This run uses the IHP SG13G2 PDK with a modified .lib file. The gates' delay, capacitance and power values were changed, so the results differ from those of the original IHP SG13G2. The other PDK files (.lef, .gds, wire RC) are unchanged.

$ cat src/rtl/avalon_segx_n.sv
// rtl/avalon_segx_n.sv - N-digit seven-segment controller with an Avalon-MM register slave
// Optional scan-multiplexed outputs are enabled by defining AVALON_SEGX_SCAN_MUX_EN.
module avalon_segx_n #(
  parameter int NUM_DIGITS     = 4,
  parameter int ADDR_W         = 4,
  parameter int PRESCALE       = 50000,
  parameter int SEG_ACTIVE_LOW = 1,
  parameter int SCAN_DIV       = 1000
) (
  input  logic                    csi_clk,
  input  logic                    csi_reset_n,
  input  logic [ADDR_W-1:0]       avs_s1_address,
  input  logic                    avs_s1_read,
  input  logic                    avs_s1_write,
  input  logic [15:0]             avs_s1_writedata,
  input  logic [1:0]              avs_s1_byteenable,
  output logic [15:0]             avs_s1_readdata,
  output logic [7*NUM_DIGITS-1:0] coe_segments
`ifdef AVALON_SEGX_SCAN_MUX_EN
  ,
  output logic [6:0]              coe_scan_seg,
  output logic [NUM_DIGITS-1:0]   coe_scan_sel
`endif
);

  localparam int PW = (PRESCALE > 1) ? $clog2(PRESCALE) : 1;
  localparam logic OFF_BIT = (SEG_ACTIVE_LOW != 0);
  localparam logic [7*NUM_DIGITS-1:0] SEG_OFF = {(7*NUM_DIGITS){OFF_BIT}};

  logic                    hex_mode;
  logic                    blink_en;
  logic                    phase;
  logic [NUM_DIGITS-1:0]   blank;
  logic [NUM_DIGITS-1:0]   blink;
  logic [15:0]             blink_div;
  logic [15:0]             blink_cnt;
  logic [PW-1:0]           pre_cnt;
  logic [8*NUM_DIGITS-1:0] digit_q;

  logic [NUM_DIGITS-1:0]   lane_en;
  logic [NUM_DIGITS-1:0]   dig_sel;
  logic [8*NUM_DIGITS-1:0] dig_wmask;
  logic [ADDR_W-1:0]       dig_idx;
  logic [15:0]             rd_mux;
  logic [7*NUM_DIGITS-1:0] seg_d;
  logic                    wr_ctrl;
  logic                    wr_blank;
  logic                    wr_blink;
  logic                    wr_div;

  function automatic logic [6:0] hex7(input logic [3:0] v);
    case (v)
      4'h0: hex7 = 7'h3F;
      4'h1: hex7 = 7'h06;
      4'h2: hex7 = 7'h5B;
      4'h3: hex7 = 7'h4F;
      4'h4: hex7 = 7'h66;
      4'h5: hex7 = 7'h6D;
      4'h6: hex7 = 7'h7D;
      4'h7: hex7 = 7'h07;
      4'h8: hex7 = 7'h7F;
      4'h9: hex7 = 7'h6F;
      4'hA: hex7 = 7'h77;
      4'hB: hex7 = 7'h7C;
      4'hC: hex7 = 7'h39;
      4'hD: hex7 = 7'h5E;
      4'hE: hex7 = 7'h79;
      default: hex7 = 7'h71;
    endcase
  endfunction

  assign wr_ctrl  = avs_s1_write && (avs_s1_address == ADDR_W'(0));
  assign wr_blank = avs_s1_write && (avs_s1_address == ADDR_W'(1));
  assign wr_blink = avs_s1_write && (avs_s1_address == ADDR_W'(2));
  assign wr_div   = avs_s1_write && (avs_s1_address == ADDR_W'(3));
  assign dig_idx  = avs_s1_address - ADDR_W'(4);

  // Mask bits k of BLANK/BLINK belong to byte lane k/8.
  for (genvar k = 0; k < NUM_DIGITS; k++) begin : g_dec
    assign lane_en[k]          = avs_s1_byteenable[k/8];
    assign dig_sel[k]          = (avs_s1_address == ADDR_W'(4 + k));
    assign dig_wmask[8*k +: 8] = {8{avs_s1_write & dig_sel[k] & avs_s1_byteenable[0]}};
  end

  always_ff @(posedge csi_clk or negedge csi_reset_n) begin
    if (!csi_reset_n) begin
      hex_mode  <= 1'b1;
      blink_en  <= 1'b0;
      blank     <= '1;
      blink     <= '0;
      blink_div <= 16'h0000;
      digit_q   <= '0;
    end else begin
      if (wr_ctrl && avs_s1_byteenable[0]) begin
        hex_mode <= avs_s1_writedata[0];
        blink_en <= avs_s1_writedata[1];
      end
      if (wr_blank)
        blank <= (blank & ~lane_en) | (avs_s1_writedata[NUM_DIGITS-1:0] & lane_en);
      if (wr_blink)
        blink <= (blink & ~lane_en) | (avs_s1_writedata[NUM_DIGITS-1:0] & lane_en);
      if (wr_div && avs_s1_byteenable[0]) blink_div[7:0]  <= avs_s1_writedata[7:0];
      if (wr_div && avs_s1_byteenable[1]) blink_div[15:8] <= avs_s1_writedata[15:8];
      digit_q <= (digit_q & ~dig_wmask) | ({NUM_DIGITS{avs_s1_writedata[7:0]}} & dig_wmask);
    end
  end

  // Any BLINK_DIV write restarts the blink timebase from a known phase.
  always_ff @(posedge csi_clk or negedge csi_reset_n) begin
    if (!csi_reset_n) begin
      pre_cnt   <= '0;
      blink_cnt <= 16'h0000;
      phase     <= 1'b0;
    end else if (wr_div) begin
      pre_cnt   <= '0;
      blink_cnt <= 16'h0000;
      phase     <= 1'b0;
    end else if (pre_cnt == '0) begin
      pre_cnt <= PW'(PRESCALE - 1);
      if (blink_cnt == 16'h0000) begin
        blink_cnt <= blink_div;
        phase     <= ~phase;
      end else begin
        blink_cnt <= blink_cnt - 16'd1;
      end
    end else begin
      pre_cnt <= pre_cnt - PW'(1);
    end
  end

  always_comb begin
    rd_mux = 16'h0000;
    if (avs_s1_address == ADDR_W'(0))
      rd_mux = {phase, 13'b0, blink_en, hex_mode};
    else if (avs_s1_address == ADDR_W'(1))
      rd_mux[NUM_DIGITS-1:0] = blank;
    else if (avs_s1_address == ADDR_W'(2))
      rd_mux[NUM_DIGITS-1:0] = blink;
    else if (avs_s1_address == ADDR_W'(3))
      rd_mux = blink_div;
    else if (|dig_sel)
      rd_mux[7:0] = digit_q[8*dig_idx +: 8];
  end

  for (genvar k = 0; k < NUM_DIGITS; k++) begin : g_seg
    logic [6:0] pat;
    logic       off;
    assign pat = hex_mode ? hex7(digit_q[8*k +: 4]) : digit_q[8*k +: 7];
    assign off = blank[k] | (blink_en & blink[k] & phase);
    assign seg_d[7*k +: 7] = off ? {7{OFF_BIT}} : ((SEG_ACTIVE_LOW != 0) ? ~pat : pat);
  end

  always_ff @(posedge csi_clk or negedge csi_reset_n) begin
    if (!csi_reset_n) begin
      avs_s1_readdata <= 16'h0000;
      coe_segments    <= SEG_OFF;
    end else begin
      coe_segments <= seg_d;
      if (avs_s1_read) avs_s1_readdata <= rd_mux;
    end
  end

`ifdef AVALON_SEGX_SCAN_MUX_EN
  localparam int SW = (SCAN_DIV > 1) ? $clog2(SCAN_DIV) : 1;
  localparam int IW = (NUM_DIGITS > 1) ? $clog2(NUM_DIGITS) : 1;

  logic [SW-1:0] scan_cnt;
  logic [IW-1:0] scan_idx;
  logic [IW-1:0] scan_idx_nxt;

  always_comb begin
    scan_idx_nxt = scan_idx;
    if (scan_cnt == '0)
      scan_idx_nxt = (scan_idx == IW'(NUM_DIGITS - 1)) ? '0 : scan_idx + IW'(1);
  end

  // Scan segment is taken from seg_d so it always matches the coe_segments field.
  always_ff @(posedge csi_clk or negedge csi_reset_n) begin
    if (!csi_reset_n) begin
      scan_cnt     <= SW'(SCAN_DIV - 1);
      scan_idx     <= '0;
      coe_scan_sel <= NUM_DIGITS'(1);
      coe_scan_seg <= {7{OFF_BIT}};
    end else begin
      scan_cnt     <= (scan_cnt == '0) ? SW'(SCAN_DIV - 1) : scan_cnt - SW'(1);
      scan_idx     <= scan_idx_nxt;
      coe_scan_sel <= NUM_DIGITS'(1) << scan_idx_nxt;
      coe_scan_seg <= seg_d[7*scan_idx_nxt +: 7];
    end
  end
`endif

endmodule

$ cat config.mk
export PLATFORM = ihp-sg13g2
export DESIGN_NAME = avalon_segx_n
export DESIGN_NICKNAME = d
export VERILOG_FILES = /design/src/rtl/avalon_segx_n.sv
export SDC_FILE = /design/constraint.sdc
export NUM_CORES = 1
export LEC_CHECK = 0
export BUFFER_PORTS_ARGS = -buffer_cell sg13g2_buf_4
export CORE_UTILIZATION = 54
export DETAILED_ROUTE_END_ITERATION = 6
export LIB_FILES = /design/modified/sg13g2_stdcell_typ_1p20V_25C.lib
export PLACE_DENSITY = 0.84
export SYNTH_ARGS = -nofsm -noshare
export SYNTH_HDL_FRONTEND = slang
export SYNTH_SLANG_ARGS = --single-unit
$ cat constraint.sdc
create_clock -name csi_clk -period 2.6 [get_ports csi_clk]
set_clock_uncertainty 0.2 [all_clocks]
set_input_delay 0.26 -clock csi_clk [delete_from_list [all_inputs] [get_ports csi_clk]]
set_output_delay 0.26 -clock csi_clk [all_outputs]
set_load 0.02 [all_outputs]
$ cat ihp-sg13g2_excerpts/config.mk
# From ihp-sg13g2/config.mk (excerpt)
# The design's config.mk overrides what is set with ?=.
export DONT_USE_CELLS += \
sg13g2_lgcp_1 \
sg13g2_sighold \
sg13g2_slgcp_1 \
sg13g2_dfrbp_2
export IO_PLACER_V ?= Metal2
export IO_PLACER_H ?= Metal3
export MIN_ROUTING_LAYER    ?= Metal2
export MAX_ROUTING_LAYER    ?= Metal5
$ cat ihp-sg13g2_excerpts/tech.lef
# From ihp-sg13g2/lef/sg13g2_tech.lef (excerpt)
LAYER Metal2
  TYPE ROUTING ;
  DIRECTION VERTICAL ;
  PITCH 0.48 ;
  WIDTH 0.20 ;
END Metal2
LAYER Metal3
  TYPE ROUTING ;
  DIRECTION HORIZONTAL ;
  PITCH 0.42 ;
  WIDTH 0.20 ;
END Metal3
LAYER Metal4
  TYPE ROUTING ;
  DIRECTION VERTICAL ;
  PITCH 0.48 ;
  WIDTH 0.20 ;
END Metal4
LAYER Metal5
  TYPE ROUTING ;
  DIRECTION HORIZONTAL ;
  PITCH 0.42 ;
  WIDTH 0.20 ;
END Metal5
# From ihp-sg13g2/lef/sg13g2_stdcell.lef (excerpt)
SITE CoreSite
  CLASS CORE ;
  SIZE 0.48 BY 3.78 ;
END CoreSite
$ cat ihp-sg13g2_excerpts/setRC.tcl
# From ihp-sg13g2/setRC.tcl (excerpt)
# Resistance in kohm and capacitance in pF, per um of wire. Final timing uses extracted values instead.
set_layer_rc -layer Metal2 -resistance 2.53519E-03 -capacitance 1.69121E-04
set_layer_rc -layer Metal3 -resistance 1.54329E-03 -capacitance 1.82832E-04
set_layer_rc -layer Metal4 -resistance 6.31424E-04 -capacitance 1.66454E-04
set_layer_rc -layer Metal5 -resistance 6.84051E-04 -capacitance 8.57431E-05
set_wire_rc -signal -resistance 2.07259E-03 -capacitance 1.73072E-04
set_wire_rc -clock -resistance 2.48603E-03 -capacitance 1.44812E-04
$ cat ihp-sg13g2_excerpts/modified/cells.lib
/* Modified .lib (not the original IHP SG13G2 values) */
/* Excerpt of the modified library that the flow read. Cells: for some kinds of gate, the type with
   the most instances after synthesis of run 1. It also covers part of the worst setup path after
   synthesis of run 1. Some of that path's arcs have their delay table, with only the index points
   near the path's slews and loads. Where several tables fit an arc's edges, the slowest sets its
   delay; tables that set no delay on this path are left out. The other tables are samples, cut to
   their first index points. Everything else is left out. */
/* /design/modified/sg13g2_stdcell_typ_1p20V_25C.lib (modified) */
library (sg13g2_stdcell_typ_1p20V_25C) {
  delay_model : table_lookup;
  capacitive_load_unit (1,pf);
  leakage_power_unit : "1pW";
  time_unit : "1ns";
  voltage_unit : "1V";
  nom_voltage : 1.2;
  power_lut_template (POWER_7x7ds1) {
    variable_1 : input_transition_time;
    variable_2 : total_output_net_capacitance;
  }
  lu_table_template (TIMING_DELAY_7x7ds1) {
    variable_1 : input_net_transition;
    variable_2 : total_output_net_capacitance;
  }
  power_lut_template (passive_POWER_7x1ds1) {
    variable_1 : input_transition_time;
  }
  cell (sg13g2_a21oi_1) {
    area : 9.072;
    cell_leakage_power : 53.8042;
    pin (Y) {
      direction : "output";
      function : "!((A1*A2)+B1)";
      max_capacitance : 0.3;
      timing () {
        related_pin : "A1";
        timing_sense : negative_unate;
        timing_type : combinational;
        cell_rise (TIMING_DELAY_7x7ds1) {
          index_1 ("0.0186, 0.0966, 0.174");
          index_2 ("0.001, 0.0234, 0.039");
          values ( \
            "0.0422192, 0.160833, 0.241862", \
            "0.065383, 0.190046, 0.271457", \
            "0.0780629, 0.214607, 0.297054" \
          );
        }
      }
    }
    pin (A1) {
      direction : "input";
      capacitance : 0.00244128;
    }
    pin (A2) {
      direction : "input";
      capacitance : 0.00247009;
    }
    pin (B1) {
      direction : "input";
      capacitance : 0.00233141;
    }
  }
  cell (sg13g2_and2_1) {
    area : 9.072;
    cell_leakage_power : 46.7874;
    pin (X) {
      direction : "output";
      function : "(A*B)";
      max_capacitance : 0.3;
      timing () {
        related_pin : "A";
        timing_sense : positive_unate;
        timing_type : combinational;
        cell_rise (TIMING_DELAY_7x7ds1) {
          index_1 ("0.0186, 0.0966");
          index_2 ("0.001, 0.0234, 0.039");
          values ( \
            "0.0669605, 0.136433, 0.180573", \
            "0.0994721, 0.169927, 0.213991" \
          );
        }
      }
    }
    pin (A) {
      direction : "input";
      capacitance : 0.00274596;
    }
    pin (B) {
      direction : "input";
      capacitance : 0.00273901;
    }
  }
  cell (sg13g2_buf_1) {
    area : 7.2576;
    cell_leakage_power : 72.8092;
    pin (X) {
      direction : "output";
      function : "A";
      max_capacitance : 0.3;
    }
    pin (A) {
      direction : "input";
      capacitance : 0.00190125;
    }
  }
  cell (sg13g2_buf_4) {
    area : 14.5152;
    pin (X) {
      direction : "output";
      function : "A";
      max_capacitance : 1.2;
      timing () {
        related_pin : "A";
        timing_sense : positive_unate;
        timing_type : combinational;
        cell_fall (TIMING_DELAY_7x7ds1) {
          index_1 ("0.0966, 0.174");
          index_2 ("0.001, 0.0936");
          values ( \
            "0.0808745, 0.133695", \
            "0.100865, 0.155375" \
          );
        }
      }
    }
    pin (A) {
      direction : "input";
      capacitance : 0.00310981;
    }
  }
  cell (sg13g2_dfrbpq_1) {
    area : 48.9888;
    cell_leakage_power : 183.786;
    pin (Q) {
      direction : "output";
      function : "IQ";
      max_capacitance : 0.3;
      timing () {
        related_pin : "CLK";
        timing_sense : non_unate;
        timing_type : rising_edge;
        cell_fall (TIMING_DELAY_7x7ds1) {
          index_1 ("0.0186, 0.0966, 0.174");
          index_2 ("0.001, 0.0234");
          values ( \
            "0.23297, 0.315768", \
            "0.28976, 0.372748", \
            "0.327937, 0.410882" \
          );
        }
      }
    }
    pin (CLK) {
      direction : "input";
      capacitance : 0.00299125;
      internal_power () {
        rise_power (passive_POWER_7x1ds1) {
          index_1 ("0.0186, 0.0966");
          values ( \
            "0.0135876, 0.0131124" \
          );
        }
      }
    }
    pin (D) {
      direction : "input";
      capacitance : 0.00153319;
    }
    pin (RESET_B) {
      direction : "input";
      capacitance : 0.00549359;
    }
    ff (IQ,IQN) {
      clear : "RESET_B'";
      clocked_on : "CLK";
      next_state : "D";
    }
  }
  cell (sg13g2_inv_1) {
    area : 5.4432;
    cell_leakage_power : 39.692;
    pin (Y) {
      direction : "output";
      function : "!(A)";
      max_capacitance : 0.3;
      timing () {
        related_pin : "A";
        timing_sense : negative_unate;
        timing_type : combinational;
        cell_rise (TIMING_DELAY_7x7ds1) {
          index_1 ("0.0186, 0.0966");
          index_2 ("0.001, 0.0234");
          values ( \
            "0.0178913, 0.0738603", \
            "0.0346551, 0.11082" \
          );
        }
      }
    }
    pin (A) {
      direction : "input";
      capacitance : 0.0025807;
    }
  }
  cell (sg13g2_mux2_1) {
    area : 18.144;
    cell_leakage_power : 137.95;
    pin (X) {
      direction : "output";
      function : "(!S*A0)+(S*A1)";
      max_capacitance : 0.3;
      timing () {
        related_pin : "S";
        timing_sense : negative_unate;
        timing_type : combinational;
        when : "(A0 * !A1)";
        cell_fall (TIMING_DELAY_7x7ds1) {
          index_1 ("0.0186, 0.0966, 0.174");
          index_2 ("0.001, 0.0234, 0.039");
          values ( \
            "0.146923, 0.216965, 0.25526", \
            "0.182312, 0.252277, 0.290701", \
            "0.204862, 0.274702, 0.313284" \
          );
        }
      }
      internal_power () {
        related_pin : "S";
        rise_power (POWER_7x7ds1) {
          index_1 ("0.0186, 0.0966, 0.174");
          index_2 ("0.001, 0.0234, 0.039");
          values ( \
            "0.00962138, 0.0100248, 0.010054", \
            "0.00952456, 0.00990753, 0.00996944", \
            "0.00949148, 0.00979941, 0.00986471" \
          );
        }
      }
    }
    pin (A0) {
      direction : "input";
      capacitance : 0.00280836;
    }
    pin (A1) {
      direction : "input";
      capacitance : 0.00291346;
    }
    pin (S) {
      direction : "input";
      capacitance : 0.00510081;
    }
  }
  cell (sg13g2_nand2_1) {
    area : 7.2576;
    cell_leakage_power : 30.8733;
    pin (Y) {
      direction : "output";
      function : "!(A*B)";
      max_capacitance : 0.3;
    }
    pin (A) {
      direction : "input";
      capacitance : 0.0023376;
    }
    pin (B) {
      direction : "input";
      capacitance : 0.00241228;
    }
  }
  cell (sg13g2_nand4_1) {
    area : 10.8864;
    pin (Y) {
      direction : "output";
      function : "!(A*B*C*D)";
      max_capacitance : 0.3;
      timing () {
        related_pin : "A";
        timing_sense : negative_unate;
        timing_type : combinational;
        cell_fall (TIMING_DELAY_7x7ds1) {
          index_1 ("0.174, 0.3294");
          index_2 ("0.001, 0.0234, 0.039");
          values ( \
            "0.100686, 0.299718, 0.422218", \
            "0.126784, 0.359196, 0.487791" \
          );
        }
      }
    }
    pin (A) {
      direction : "input";
      capacitance : 0.00232553;
    }
    pin (B) {
      direction : "input";
      capacitance : 0.00243838;
    }
    pin (C) {
      direction : "input";
      capacitance : 0.00245355;
    }
    pin (D) {
      direction : "input";
      capacitance : 0.00242947;
    }
  }
  cell (sg13g2_nor2_1) {
    area : 7.2576;
    cell_leakage_power : 43.1202;
    pin (Y) {
      direction : "output";
      function : "!(A+B)";
      max_capacitance : 0.3;
      timing () {
        related_pin : "B";
        timing_sense : negative_unate;
        timing_type : combinational;
        cell_rise (TIMING_DELAY_7x7ds1) {
          index_1 ("0.0186, 0.0966");
          index_2 ("0.001, 0.0234");
          values ( \
            "0.0446591, 0.211534", \
            "0.0734811, 0.256017" \
          );
        }
      }
    }
    pin (A) {
      direction : "input";
      capacitance : 0.00270621;
    }
    pin (B) {
      direction : "input";
      capacitance : 0.00259796;
    }
  }
  cell (sg13g2_o21ai_1) {
    area : 9.072;
    cell_leakage_power : 87.3816;
    pin (Y) {
      direction : "output";
      function : "!((A1+A2)*B1)";
      max_capacitance : 0.3;
      timing () {
        related_pin : "A1";
        timing_sense : negative_unate;
        timing_type : combinational;
        cell_rise (TIMING_DELAY_7x7ds1) {
          index_1 ("0.0186, 0.0966, 0.174");
          index_2 ("0.001, 0.0234");
          values ( \
            "0.0895676, 0.29966", \
            "0.127767, 0.343083", \
            "0.152605, 0.380245" \
          );
        }
      }
      internal_power () {
        related_pin : "B1";
        rise_power (POWER_7x7ds1) {
          index_1 ("0.0186, 0.0966, 0.174");
          index_2 ("0.001, 0.0234");
          values ( \
            "0.00308979, 0.00402677", \
            "0.00280998, 0.00359615", \
            "0.0030805, 0.00333223" \
          );
        }
      }
    }
    pin (A1) {
      direction : "input";
      capacitance : 0.00279839;
    }
    pin (A2) {
      direction : "input";
      capacitance : 0.0027727;
    }
    pin (B1) {
      direction : "input";
      capacitance : 0.00266399;
    }
  }
  cell (sg13g2_or3_1) {
    area : 12.7008;
    cell_leakage_power : 86.5653;
    pin (X) {
      direction : "output";
      function : "(A+B+C)";
      max_capacitance : 0.3;
    }
    pin (A) {
      direction : "input";
      capacitance : 0.0028796;
    }
    pin (B) {
      direction : "input";
      capacitance : 0.00280567;
    }
    pin (C) {
      direction : "input";
      capacitance : 0.00266742;
    }
  }
  cell (sg13g2_or4_1) {
    area : 14.5152;
    pin (X) {
      direction : "output";
      function : "(A+B+C+D)";
      max_capacitance : 0.3;
      timing () {
        related_pin : "D";
        timing_sense : positive_unate;
        timing_type : combinational;
        cell_fall (TIMING_DELAY_7x7ds1) {
          index_1 ("0.0186, 0.0966");
          index_2 ("0.001, 0.0234");
          values ( \
            "0.14916, 0.241085", \
            "0.176571, 0.268871" \
          );
        }
      }
    }
    pin (A) {
      direction : "input";
      capacitance : 0.00287251;
    }
    pin (B) {
      direction : "input";
      capacitance : 0.00277184;
    }
    pin (C) {
      direction : "input";
      capacitance : 0.00273547;
    }
    pin (D) {
      direction : "input";
      capacitance : 0.00264434;
    }
  }
  cell (sg13g2_xor2_1) {
    area : 14.5152;
    cell_leakage_power : 138.613;
    pin (X) {
      direction : "output";
      function : "(A^B)";
      max_capacitance : 0.3;
      timing () {
        related_pin : "A";
        timing_sense : non_unate;
        timing_type : combinational;
        cell_rise (TIMING_DELAY_7x7ds1) {
          index_1 ("0.0186, 0.0966, 0.174");
          index_2 ("0.001, 0.0234, 0.039");
          values ( \
            "0.0734077, 0.238334, 0.351291", \
            "0.109175, 0.279709, 0.393034", \
            "0.131062, 0.314538, 0.428811" \
          );
        }
      }
    }
    pin (A) {
      direction : "input";
      capacitance : 0.00453876;
    }
    pin (B) {
      direction : "input";
      capacitance : 0.00405713;
    }
  }
}
Results with the modified .lib:
# Word level (Yosys, flattened, before mapping)
# Memory sizes are Yosys's and may differ from the RTL's.
# Index checks and enable logic that the tools add are counted.
dict set report totals {
  register_bits 135
  mem_bits_ro 448
  input_bits 26
  output_inout_bits 44
  mem_count 4
}
dict set report classes {
  n_addsub 3
  n_eq_ne 7
  shift 1
  n_mux 24
  bitwise_logic 35
  n_reduce_logical 14
}
# name words word_bits rd rd_ports_with_merged_regs write_ports line_no
set memory_table {}
lappend memory_table {{(name not given)} 16 7 1 0 0 52} ;# case (v)
lappend memory_table {{(name not given)} 16 7 1 0 0 52}
lappend memory_table {{(name not given)} 16 7 1 0 0 52}
lappend memory_table {{(name not given)} 16 7 1 0 0 52}
# op count
set ops {}
lappend ops {{$mux 16} 6}
lappend ops {{$and 32x32->32} 2}
lappend ops {{$mux 7} 8}
lappend ops {{$logic_not 16->1} 2}
lappend ops {{$not 32->32} 1}
lappend ops {{$or 32x32->32} 1}
lappend ops {{$shiftx 32x8->8} 1}
lappend ops {{$sub 16x1->16 const B} 2}
lappend ops {{$not 7->7} 4}
lappend ops {{$mux 12} 2}
lappend ops {{$mux 8} 3}
lappend ops {{$and 1x1->1} 16}
lappend ops {{$eq 4x3->1 const B} 4}
lappend ops {{$and 4x4->4} 3}
lappend ops {{$eq 4x2->1 const B} 2}
lappend ops {{$mux 4} 2}
lappend ops {{$or 4x4->4} 2}
lappend ops {{$logic_and 1x1->1} 7}
lappend ops {{$eq 4x1->1 const B} 1}
lappend ops {{$logic_not 4->1} 1}
lappend ops {{$not 4->4} 1}
lappend ops {{$or 1x1->1} 4}
lappend ops {{$reduce_bool 2->1} 2}
lappend ops {{$reduce_or 4->1} 1}
lappend ops {{4 further kinds} 6}

# Longest topological paths before layout
# Gate-level depths: netlist of run 1.
dict set report logic_depth {
  ltp_word 7
  mapped_depth 8
  mapped_depth_nobuf 5
}

# Worst setup path before layout of run 1
# No wires, ideal clock.
dict set report synth_path {
  path_kind {flip-flop to flip-flop}
  startpoint {register pre_cnt[0]}
  endpoint {register blink_cnt[14]}
  setup_ps 185
  t_arrival_ps 1207
  t_required_ps 2215
  path_slack_ps 1008
  stages_incl_launch_ff 7
  synth_period_minus_slack_ps 1592
  cell_sequence {dfrbpq_1 > nor4_2 > nand4_1 > buf_4 > or4_1 > nor2_1 > mux2_1}
}
dict set report synth_between {
  elab_chain_len 2
}
# element line_no
set synth_lines {}
lappend synth_lines {{start: declaration} 37} ;# logic [PW-1:0] pre_cnt;
lappend synth_lines {{start signal: assignment} 119} ;# pre_cnt <= PW'(PRESCALE - 1);
lappend synth_lines {{start signal: assignment} 127} ;# pre_cnt <= pre_cnt - PW'(1);
lappend synth_lines {{$logic_not 16->1} 118} ;# end else if (pre_cnt == '0) begin
lappend synth_lines {{$reduce_bool 2->1 (no source line)} n/a}
lappend synth_lines {{end signal: assignment} 121} ;# blink_cnt <= blink_div;
lappend synth_lines {{end signal: assignment} 124} ;# blink_cnt <= blink_cnt - 16'd1;
lappend synth_lines {{end: declaration} 36} ;# logic [15:0] blink_cnt;
# No other way between the ends.
# A chain may end at the register's enable or synchronous reset.

# Final worst setup path of run 1
dict set report layout_path {
  startpoint {register pre_cnt[0]}
  endpoint {register blink_cnt[6]}
}
# Same word-level chain as after synthesis.

# Use of the excerpt's cells after synthesis of run 1
# cell_type count area_um2
set synth_cell_usage {}
lappend synth_cell_usage {dfrbpq_1 135 6613.5}
lappend synth_cell_usage {o21ai_1 83 753.0}
lappend synth_cell_usage {nor2_1 67 486.3}
lappend synth_cell_usage {a21oi_1 62 562.5}
lappend synth_cell_usage {inv_1 58 315.7}
lappend synth_cell_usage {buf_1 51 370.1}
lappend synth_cell_usage {mux2_1 40 725.8}
lappend synth_cell_usage {nand2_1 38 275.8}
lappend synth_cell_usage {xor2_1 7 101.6}
lappend synth_cell_usage {or3_1 6 76.2}
lappend synth_cell_usage {nand4_1 4 43.5}
lappend synth_cell_usage {buf_4 2 29.0}
lappend synth_cell_usage {or4_1 2 29.0}
lappend synth_cell_usage {and2_1 2 18.1}
lappend synth_cell_usage {{other types (18)} 165 2008.2}
lappend synth_cell_usage {{all cells} 722 12408.3}

# Slew, load and delay along the worst setup path after synthesis of run 1
# No wires, ideal clock.
dict set report synth_launch {
  path_kind {flip-flop to flip-flop}
  launch_clock_arrival_ns 0.0000
}
# cell_type arc edge_in_out in_slew_ns output_load_pF arc_delay_ns
set synth_path_arcs {}
lappend synth_path_arcs {dfrbpq_1 {CLK to Q} {rise to fall} 0.0000 0.0180 0.2822}
lappend synth_path_arcs {nor4_2 {A to Y} {fall to rise} 0.0954 0.0111 0.2484}
lappend synth_path_arcs {nand4_1 {A to Y} {rise to fall} 0.1976 0.0030 0.1227}
lappend synth_path_arcs {buf_4 {A to X} {fall to fall} 0.0979 0.0146 0.0889}
lappend synth_path_arcs {or4_1 {D to X} {fall to fall} 0.0234 0.0102 0.1888}
lappend synth_path_arcs {nor2_1 {B to Y} {fall to rise} 0.0691 0.0052 0.0961}
lappend synth_path_arcs {mux2_1 {S to X} {rise to fall} 0.0879 0.0015 0.1800}
dict set report synth_path_end {
  t_arrival_ns 1.2072
  t_required_ns 2.2148
  path_slack_ns 1.0076
}

Results with the modified .lib:
==> metrics.txt, run 1 <==
Worst EP arrival ~1900 ps; Max Cap Viol 0; setup TNS 0 ps; share of cells above drive strength 1 0.1510; Slew headroom 0.7889; Die Wd approximately 190 µm; worst skew pair latency 270 ps; Slew Viols, Final 0; largest net degree at the start of global routing 17; synthesized-area fraction occupied by xor and xnor cells 0.01521; CTS buffer count 49; Post-CTS Resized 0; diode count 0; Setup violations, final 0; dpl hpwl approximately 18,000 µm; Global Route Usage Sum 0.09789; pre-CTS WS ~660 ps; period utilization 0.7785; post-synthesis simple-gate area fraction 0.1661; I/O pins 70; global-route wire length before repair between 30,000 and 40,000 µm; Die ar. 0.03482 mm²; Synth Instances 722; GP Congestion 0.4748; area delta synth->final 23.40%; drt initial violations about 530; Worst-path clk slew about 20 ps; crit path kind reg -> reg; IO buf count just under 70; root buf cell buf_8; outcome finished with violations; maximum vdd drop roughly 8 mV; final layout net count roughly 900; Sw Pwr around 1.6 mW; vias per std cell 6.852; LEAKAGE around 300 nW; internal power about 6.9 mW; Critical Path RT ~2500 ps; Tapcells 0; Pwr per Cell Area 555.5 mW/mm²; Setup crit start kind flip-flop; mux cell area share after synthesis 0.08920; die height approximately 190 µm; via count around 6,000; Starting Density 0.5567; buffer depth of the longest clock path 3; Post-Route WL ~25,000 µm; largest fanout on the critical path 7; maximum clock rate between 400 and 500 MHz; failing checks max-fanout violations; Post-synth top flop dfrbpq_1; ANT nets after route 0; sequential fraction of the synthesis area 0.5330; initial antenna violation count 0; main combinational cell family by area after synthesis simple AND/OR/NAND/NOR gates; synthesized area per cell around 17 µm²; H-tree levels 5; WHS around 13 ps; Warnings, synthesis 1; area of the core ~0.022 mm²; Final Hold Fails 0; max-fanout violation count 1; num rows 39; Net Sw Frac 0.1939; First-pass DRT Iterations 5; Cell variety after synth 32; fin worst setup slack around 580 ps; Post-Syn Area between 0.01 and 0.015 mm²; TritonCTS Sinks between 100 and 150; RSZ-0062 raised after global routing no; vias in the first global route about 5,800; Clock Power Share 0.304; combinational power share 0.167; CP Capture Type flip-flop; FF+latch count, synth about 140; routed len/inst 28.51 µm; post-synthesis compound-gate area fraction 0.1311; sequential power share 0.529; slew of the pin with the lowest slew margin ~530 ps; Post-route DRC 0; CTS tree done; min Tclk post-route ~2000 ps; HP Class in -> reg; Syn Nets 748; grt total ovfl 0
[cell usage in the layout (no fill, tap or decap), drive strengths merged, types with 4 or more instances in the layout]
| master | n |
|---|---|
| inv | 58 |
| dfrbpq | 135 |
| a21oi | 62 |
| nor3 | 24 |
| nand2 | 39 |
| dlygate4sd3 | 16 |
| nand4 | 4 |
| nor2 | 69 |
| xnor2 | 6 |
| a22oi | 10 |
| mux4 | 10 |
| a221oi | 14 |
| nand2b | 24 |
| nand3 | 29 |
| or3 | 6 |
| nor4 | 16 |
| o21ai | 83 |
| buf | 198 |
| mux2 | 40 |
| xor2 | 7 |
| or2 | 6 |
| nor2b | 12 |
[cell usage after synthesis, types with 2 or more instances]
library cell  instances  share of area
a21oi_1              62          0.045
a221oi_1             14          0.016
a22oi_1              10         0.0087
and2_1                2         0.0015
buf_1                51          0.030
buf_2                 8         0.0058
buf_4                 2         0.0023
dfrbpq_1            135           0.53
inv_1                58          0.025
mux2_1               40          0.058
mux4_1               10          0.031
nand2_1              38          0.022
nand2b_1             24          0.018
nand3_1              29          0.021
nand4_1               4         0.0035
nor2_1               67          0.039
nor2_2                2         0.0018
nor2b_1              11         0.0080
nor3_1               24          0.018
nor4_1               13          0.011
nor4_2                3         0.0053
o21ai_1              83          0.061
or2_1                 6         0.0044
or3_1                 6         0.0061
or4_1                 2         0.0023
xnor2_1               6         0.0070
xor2_1                7         0.0082
[state kept, by name, indices dropped and copies added (netlist names)]
| register | cells |
|---|---|
| blink_en | 1 |
| avs_s1_readdata | 16 |
| hex_mode | 1 |
| blink_cnt | 16 |
| coe_segments | 28 |
| blink_div | 16 |
| blank | 4 |
| phase | 1 |
| blink | 4 |
| pre_cnt | 16 |
| digit_q | 32 |
[kinds of logic (layout without fill, tap and decap cells)]
kind of cell	after synthesis	count (layout)
and+or+nand+nor	235	235
DFF	135	135
AOI/OAI and AO/OA	169	169
xor gates and xnor gates	13	13
buffers and inverters	120	272
muxes	50	50
[area by class of cell]
| cell class | instances | area, µm² |
|---|---|---|
| clock buffer | 56 | 1606 |
| fill | 919 | 6978 |
| inverter | 58 | 315.7 |
| multi-input combinational | 467 | 4984 |
| sequential | 135 | 6613 |
| timing repair buffer | 158 | 1793 |
[stage by stage]
step / power (mW) / cell area, µm² / cells / utilization
floorplan: 5.396 / 12410 / 722 / -
global placement: 5.797 / 13440 / 802 / 0.6032
detailed placement: 5.876 / 13440 / 802 / 0.6032
CTS: 8.489 / 15250 / 870 / 0.6840
global route: 8.785 / 15310 / 874 / 0.6869
finish: 8.506 / 15310 / 874 / 0.6869
[metal layers]
layer,vias to the layer above,routed length (µm),GRT usage,share of wire
Metal5,-,33,0,0.0013
Metal4,4,1215,0.002317,0.049
Metal3,264,10490,0.1423,0.42
Metal2,2812,13180,0.2597,0.53
Metal1,2909,-,-,-
[power groups by stage]
stage / logic, mW / registers [mW] / clock network (mW)
6_report: 1.42 / 4.50 / 2.59
3_5_place_dp: 1.37 / 4.51 / 0
3_3_place_gp: 1.31 / 4.49 / 0
4_1_cts: 1.40 / 4.49 / 2.59
5_1_grt: 1.56 / 4.53 / 2.69
2_1_floorplan: 0.981 / 4.42 / 0
[timing repair]
action | CTS | global route
endpoints found under the setup margin | 0 | 0
hold buffers | 12 | 4
hold endpoints to repair | 20 | 10
setup buffers | 0 | 0
[worst max-delay path, stage by stage, from the launching register on]
cell	delay [ps]
dfrbpq_1	320
nor4_2	310
nand4_1	380
buf_1	180
nor4_1	220
nand2b_1	140
a21oi_1	80
[final timing paths]
kind | start | to | slack [ps] | cells past startpoint
max | pre_cnt[0] | blink_cnt[6] | 580 | 6
min | avs_s1_writedata[14] | blink_div[14] | 10 | 2
max reg2reg | pre_cnt[0] | blink_cnt[6] | 580 | 6
min reg2reg | blink_cnt[8] | blink_cnt[8] | 200 | 2
max in group asynchronous | csi_reset_n | digit_q[19] | 1420 | 5
min in group asynchronous | csi_reset_n | pre_cnt[6] | 50 | 1
Note: power is estimated with default switching activity, not from simulation.
==> inputs of run 2 (changes only) <==
--- a/config.mk
+++ b/config.mk
@@ -5,11 +5,12 @@
 export SDC_FILE = /design/constraint.sdc
 export NUM_CORES = 1
 export LEC_CHECK = 0
+export ABC_AREA = 1
 export BUFFER_PORTS_ARGS = -buffer_cell sg13g2_buf_4
-export CORE_UTILIZATION = 54
+export CORE_UTILIZATION = 53
 export DETAILED_ROUTE_END_ITERATION = 6
 export LIB_FILES = /design/modified/sg13g2_stdcell_typ_1p20V_25C.lib
-export PLACE_DENSITY = 0.84
+export PLACE_DENSITY = 0.86
 export SYNTH_ARGS = -nofsm -noshare
 export SYNTH_HDL_FRONTEND = slang
 export SYNTH_SLANG_ARGS = --single-unit
==> constraint.sdc (replaced) <==
create_clock -name csi_clk -period 1.75 [get_ports csi_clk]
set_clock_uncertainty 0.2 [all_clocks]
set_input_delay 0.175 -clock csi_clk [delete_from_list [all_inputs] [get_ports csi_clk]]
set_output_delay 0.175 -clock csi_clk [all_outputs]
set_load 0.02 [all_outputs]
Results with the modified .lib:
==> metrics.txt, run 2 <==
outcome finished with violations; failing checks max-fanout violations, negative setup slack; dpl hpwl between 15,000 and 20,000 µm; Syn Nets between 900 and 1,000; die height roughly 190 µm; Final Hold Fails 0; Largest register FFs 32; period utilization 1.124; Critical Path RT approximately 1600 ps; buffer depth of the longest clock path 3; First-pass DRT Iterations 6; Die Wd between 150 and 200 µm; largest cells by area after synthesis dfrbpq_1 (52%), nand2_1 (11%), o21ai_1 (7.8%); Pwr per Cell Area 875.0 mW/mm²; vias in the first global route around 6,600; diode count 0; routed len/inst approximately 26 µm; Area after DPL approximately 0.014 mm²; synthesized area per cell about 14 µm²; largest net degree at the start of global routing 17; root buf cell buf_8; I/O pins 70; grt total ovfl 0; fillers 980; Post-synth top flop dfrbpq_1; pre-CTS WS -68.51 ps; combinational power share 0.273; Setup violations, final 24; largest reg by FF count digit_q; R2R setup slack -220 ps; GP Congestion a little under 0.5; Max Cap Viol 0; most common cell after layout, fill and taps aside nand2_1; H-tree levels 5; final core occ 0.7097; RSZ-0062 raised after global routing yes; commonest non-fill, non-tap cells in the layout nand2_1 (178), inv_1 (150), dfrbpq_1 (131); Sw Pwr 3.361 mW; min Tclk post-route about 2000 ps; Post-Syn Area roughly 0.013 mm²; CTS buffer count roughly 50; area of the core about 0.023 mm²; final non-filler cell area about 0.016 mm²; sequential power share 0.458; share of cells above drive strength 1 0.1615; num rows 40; Cell variety after synth 23; Post-synth top cells nand2_1 (190), inv_1 (155), dfrbpq_1 (135); Starting Density 0.5425; Post-Route WL ~29,000 µm; Worst EP arrival approximately 1900 ps; HP Class in -> reg; Tapcells 0; Die ar. 0.03579 mm²; Post-route DRC 0; Synth Instances between 800 and 900; Yosys top cell area share 0.5249; crit path kind reg -> reg; Global Route Usage Sum 0.1066; vias per std cell 6.274; TritonCTS Sinks 135; biggest regs digit_q x32, coe_segments x28; worst skew pair latency 270 ps; IO buf count 69; drt initial violations approximately 620; via count ~7,100; largest area contributor in the netlist dfrbpq_1; area delta synth->final 30.82%; internal power 11.06 mW; max-fanout violation count 1; final layout net count 1,146; Worst-path clk slew ~20 ps; sequential fraction of the synthesis area 0.5249; CTS tree done; cell with the most instances after synthesis nand2_1; global-route wire length before repair ~44,000 µm; maximum vdd drop between 10 and 15 mV; Clock Power Share 0.270; slew of the pin with the lowest slew margin about 310 ps; CP Capture Type flip-flop; maximum clock rate about 500 MHz; setup TNS -3546 ps; largest fanout on the critical path 7; Slew Viols, Final 0; initial antenna violation count 0; Net Sw Frac 0.2330; ANT nets after route 0; Slew headroom 0.8760; LEAKAGE 302.0 nW; Setup crit start kind flip-flop; fin worst setup slack -217.1 ps; Warnings, synthesis 1; FF+latch count, synth 135
[run 2: changes by cell type after synthesis, moves of 10 or more]
cell / before / now
mux2_1: 40 / 2
inv_1: 58 / 155
nor4_1: 13 / 0
a21oi_1: 62 / 80
mux4_1: 10 / 0
o21ai_1: 83 / 108
a21o_1: 0 / 10
nor2_1: 67 / 38
nand2b_1: 24 / 6
nand3_1: 29 / 39
nand2_1: 38 / 190
nor3_1: 24 / 1
nand4_1: 4 / 36
buf_1: 51 / 35
[run 2: cells by family after synthesis]
family          after synthesis  share of synthesized area
flops                       135                     0.5249
buf+inv                     195                    0.09145
xor+xnor                     10                    0.01152
mux                           2                   0.002880
simple gates                326                     0.2094
compound gates              212                     0.1598
[run 2: critical path: stages, from the launching register on]
cell and delay (ps):
dfrbpq_2 270, nor2_2 90, nand4_1 140, inv_1 60, nand4_1 140, inv_1 60
nand4_1 110, inv_1 50, nand4_1 100, inv_1 80, nand4_1 130, inv_2 80
buf_8 80, nand3_1 110, nand2_1 70
[run 2: power groups by stage]
stage / registers [mW] / logic (mW) / clock network (mW)
floorplan: 6.51 / 1.98 / 0
global placement: 6.59 / 2.78 / 0
detailed placement: 6.60 / 2.89 / 0
CTS: 6.58 / 3.45 / 3.89
global route: 6.65 / 4.26 / 4.06
finish: 6.60 / 3.93 / 3.89
[run 2: timing repair]
item	CTS	global route
setup endpoints to repair	24	26
gates resized for setup	26	20
setup buffers	48	8
hold buffers	16	0
pin swaps	15	14
hold endpoints to repair	21	0
[run 2: cell type report]
type                            count  area [µm²]  share of cell area
Multi-Input combinational cell    550        4897              0.2971
Sequential cell                   135        6621              0.4017
Timing Repair Buffer              228        2477              0.1503
Inverter                          156       867.3             0.05262
Clock buffer                       58        1620             0.09830
[run 2: final timing paths]
check                                startpoint                  to  depth (start not counted)
max                                  pre_cnt[1]       blink_cnt[13]                         14
min                        avs_s1_byteenable[1]       blink_div[14]                          3
max reg2reg                          pre_cnt[1]       blink_cnt[13]                         14
min reg2reg                            blank[3]            blank[3]                          2
max in group asynchronous           csi_reset_n     coe_segments[2]                          3
min in group asynchronous           csi_reset_n  avs_s1_readdata[5]                          2
[run 2: routing by layer]
metal / routed length (µm) / global-route usage / vias to the layer above
Metal2: 15160 / 0.2848 / 3211
Metal1: - / - / 3456
Metal4: 2257 / 0.007619 / 6
Metal3: 11330 / 0.1507 / 398
Metal5: 30 / 0 / -
[run 2: per-stage QoR]
step / hold slack [ps] / cells / total power, mW
floorplan: 115.0 / 880 / 8.492
global placement: 169.7 / 1008 / 9.370
detailed placement: 173.8 / 1008 / 9.494
CTS: 7.310 / 1129 / 13.92
global route: 34.64 / 1127 / 14.97
finish: 33.80 / 1127 / 14.42
==> inputs of run 3 (changes only) <==
--- a/config.mk
+++ b/config.mk
@@ -7,10 +7,10 @@
 export LEC_CHECK = 0
 export ABC_AREA = 1
 export BUFFER_PORTS_ARGS = -buffer_cell sg13g2_buf_4
-export CORE_UTILIZATION = 53
+export CORE_UTILIZATION = 54
 export DETAILED_ROUTE_END_ITERATION = 6
 export LIB_FILES = /design/modified/sg13g2_stdcell_typ_1p20V_25C.lib
-export PLACE_DENSITY = 0.86
+export PLACE_DENSITY = 0.84
 export SYNTH_ARGS = -nofsm -noshare
 export SYNTH_HDL_FRONTEND = slang
 export SYNTH_SLANG_ARGS = --single-unit
==> constraint.sdc (replaced) <==
create_clock -name csi_clk -period 2.1 [get_ports csi_clk]
set_clock_uncertainty 0.2 [all_clocks]
set_input_delay 0.21 -clock csi_clk [delete_from_list [all_inputs] [get_ports csi_clk]]
set_output_delay 0.21 -clock csi_clk [all_outputs]
set_load 0.02 [all_outputs]
Results with the modified .lib:
==> metrics.txt, run 3 (same netlist as run 2, synthesis figures left out) <==
outcome finished with violations; failing checks max-fanout violations; largest fanout on the critical path 7; setup TNS 0 ps; CTS buffer count 49; Pwr per Cell Area 710.7 mW/mm²; H-tree levels 5; IO buf count between 60 and 70; Die ar. around 0.035 mm²; ANT nets after route 0; TritonCTS Sinks 135; Reg-to-Reg End blink_cnt[13]; vias in the first global route around 6,300; largest reg by FF count digit_q; min Tclk post-route slightly above 2000 ps; most used cell, CP nand4_1; buffer depth of the longest clock path 3; worst-path cell chain nor2_2 -> nand4_1 -> inv_1 -> nand4_1 -> buf_2 -> inv_1 -> nand4_1 -> inv_1 -> nand4_1 -> inv_2 -> buf_1 -> nand4_1 -> nand3_1 -> nand2_1; First-pass DRT Iterations 5; Max Cap Viol 0; commonest non-fill, non-tap cells in the layout nand2_1 (190), inv_1 (154), dfrbpq_1 (133); vias per std cell 6.137; share of cells above drive strength 1 0.1386; global-route wire length before repair 40,480 µm; drt initial violations between 500 and 600; via count about 6,600; RR Startpoint blink_cnt[0]; Die Wd around 190 µm; fillers approximately 1,000; die height 187.7 µm; diode count 0; Crit path max-delay family simple AND/OR/NAND/NOR gates; CP max stage delay a little under 300 ps; WP buf/inv 6; hold_sp avs_s1_writedata[6]; Global Route Usage Sum 0.09677; LEAKAGE approximately 300 nW; Tapcells 0; Setup crit start kind flip-flop; Slew Viols, Final 0; hold path cells 3; maximum clock rate 484.0 MHz; Worst EP arrival between 1500 and 2000 ps; Largest register FFs 32; slowest CP cell dfrbpq_2; most common cell after layout, fill and taps aside nand2_1; routed len/inst about 24 µm; dpl hpwl roughly 18,000 µm; worst skew pair latency 270 ps; max-fanout violation count 1; period utilization 0.9838; final non-filler cell total roughly 1,100; Starting Density 0.5476; biggest regs digit_q x32, coe_segments x28; grt total ovfl 0; Post-route DRC 0; Final Hold Fails 0; area delta synth->final 25.98%; I/O pins 70; initial antenna violation count 0; worst r2r path cells 14; area of the core approximately 0.023 mm²; maximum vdd drop 10.85 mV; Placed Instances 987; HP Class in -> reg; Post-Route WL ~26,000 µm; GP Congestion 0.5214; slew of the pin with the lowest slew margin about 350 ps; num rows 40; root buf cell buf_8; Worst-path clk slew around 20 ps; Critical Path RT approximately 2000 ps; crit path kind reg -> reg; Setup violations, final 0; R2R setup slack between 30 and 40 ps; final layout net count around 1,100; largest net degree at the start of global routing 17; CP Capture Type flip-flop; Hold EP digit_q[22]; Slew headroom 0.8622; CTS tree done
-- run 3: area by class of cell --
class / instances / area, µm² / share of cell area
Sequential cell: 135 / 6617 / 0.4169
Multi-Input combinational cell: 550 / 4834 / 0.3045
Inverter: 156 / 852.8 / 0.05373
Clock buffer: 56 / 1606 / 0.1012
Timing Repair Buffer: 178 / 1963 / 0.1237
-- run 3: timing repair --
item                                    4_1_cts  5_1_grt
hold buffers                                 16        0
resized for setup                             0        7
endpoints found under the setup margin        0       23
hold endpoints to repair                     20        0
setup buffers                                 0       16
-- run 3: worst max path at each step --
stage            startpoint             to  slack, ps  depth (start not counted)
2_1_floorplan  blink_cnt[0]   blink_cnt[5]        240                         12
3_3_place_gp     pre_cnt[0]  blink_cnt[11]        200                         15
3_5_place_dp     pre_cnt[0]  blink_cnt[13]         60                         15
4_1_cts        blink_cnt[1]          phase         20                         13
5_1_grt        blink_cnt[0]   blink_cnt[9]        -80                         14
6_report       blink_cnt[0]  blink_cnt[13]         30                         14
-- run 3: power breakdown --
group	switching, mW	internal, mW
sequential	0.224	5.28
clock	0.895	2.32
combinational	1.36	1.20
total	2.48	8.80
-- run 3: worst min-delay path, delay by kind of cell --
kind / cells / cell delay, ps
buffers and inverters: 2 / 160
AO/OA/AOI/OAI: 1 / 120
-- run 3: per-stage QoR --
step | utilization | setup slack [ps] | cell area [µm²] | power [mW] | hold slack (ps)
floorplan | - | 244.8 | 12600 | 7.011 | 150.0
global placement | 0.6026 | 200.2 | 13860 | 7.690 | 181.6
detailed placement | 0.6026 | 63.46 | 13860 | 7.757 | 184.6
CTS | 0.6838 | 23.09 | 15730 | 11.03 | 63.12
global route | 0.6899 | -76.12 | 15870 | 11.72 | 66.07
finish | 0.6899 | 34.06 | 15870 | 11.28 | 76.90
-- run 3: metal layers --
layer / GRT usage / up-vias / wire length [µm] / share of wire
Metal5: 0 / - / 20 / 0.00078
Metal4: 0.002774 / 4 / 1683 / 0.065
Metal3: 0.1441 / 276 / 10510 / 0.41
Metal2: 0.2530 / 2971 / 13560 / 0.53
Metal1: - / 3346 / - / -
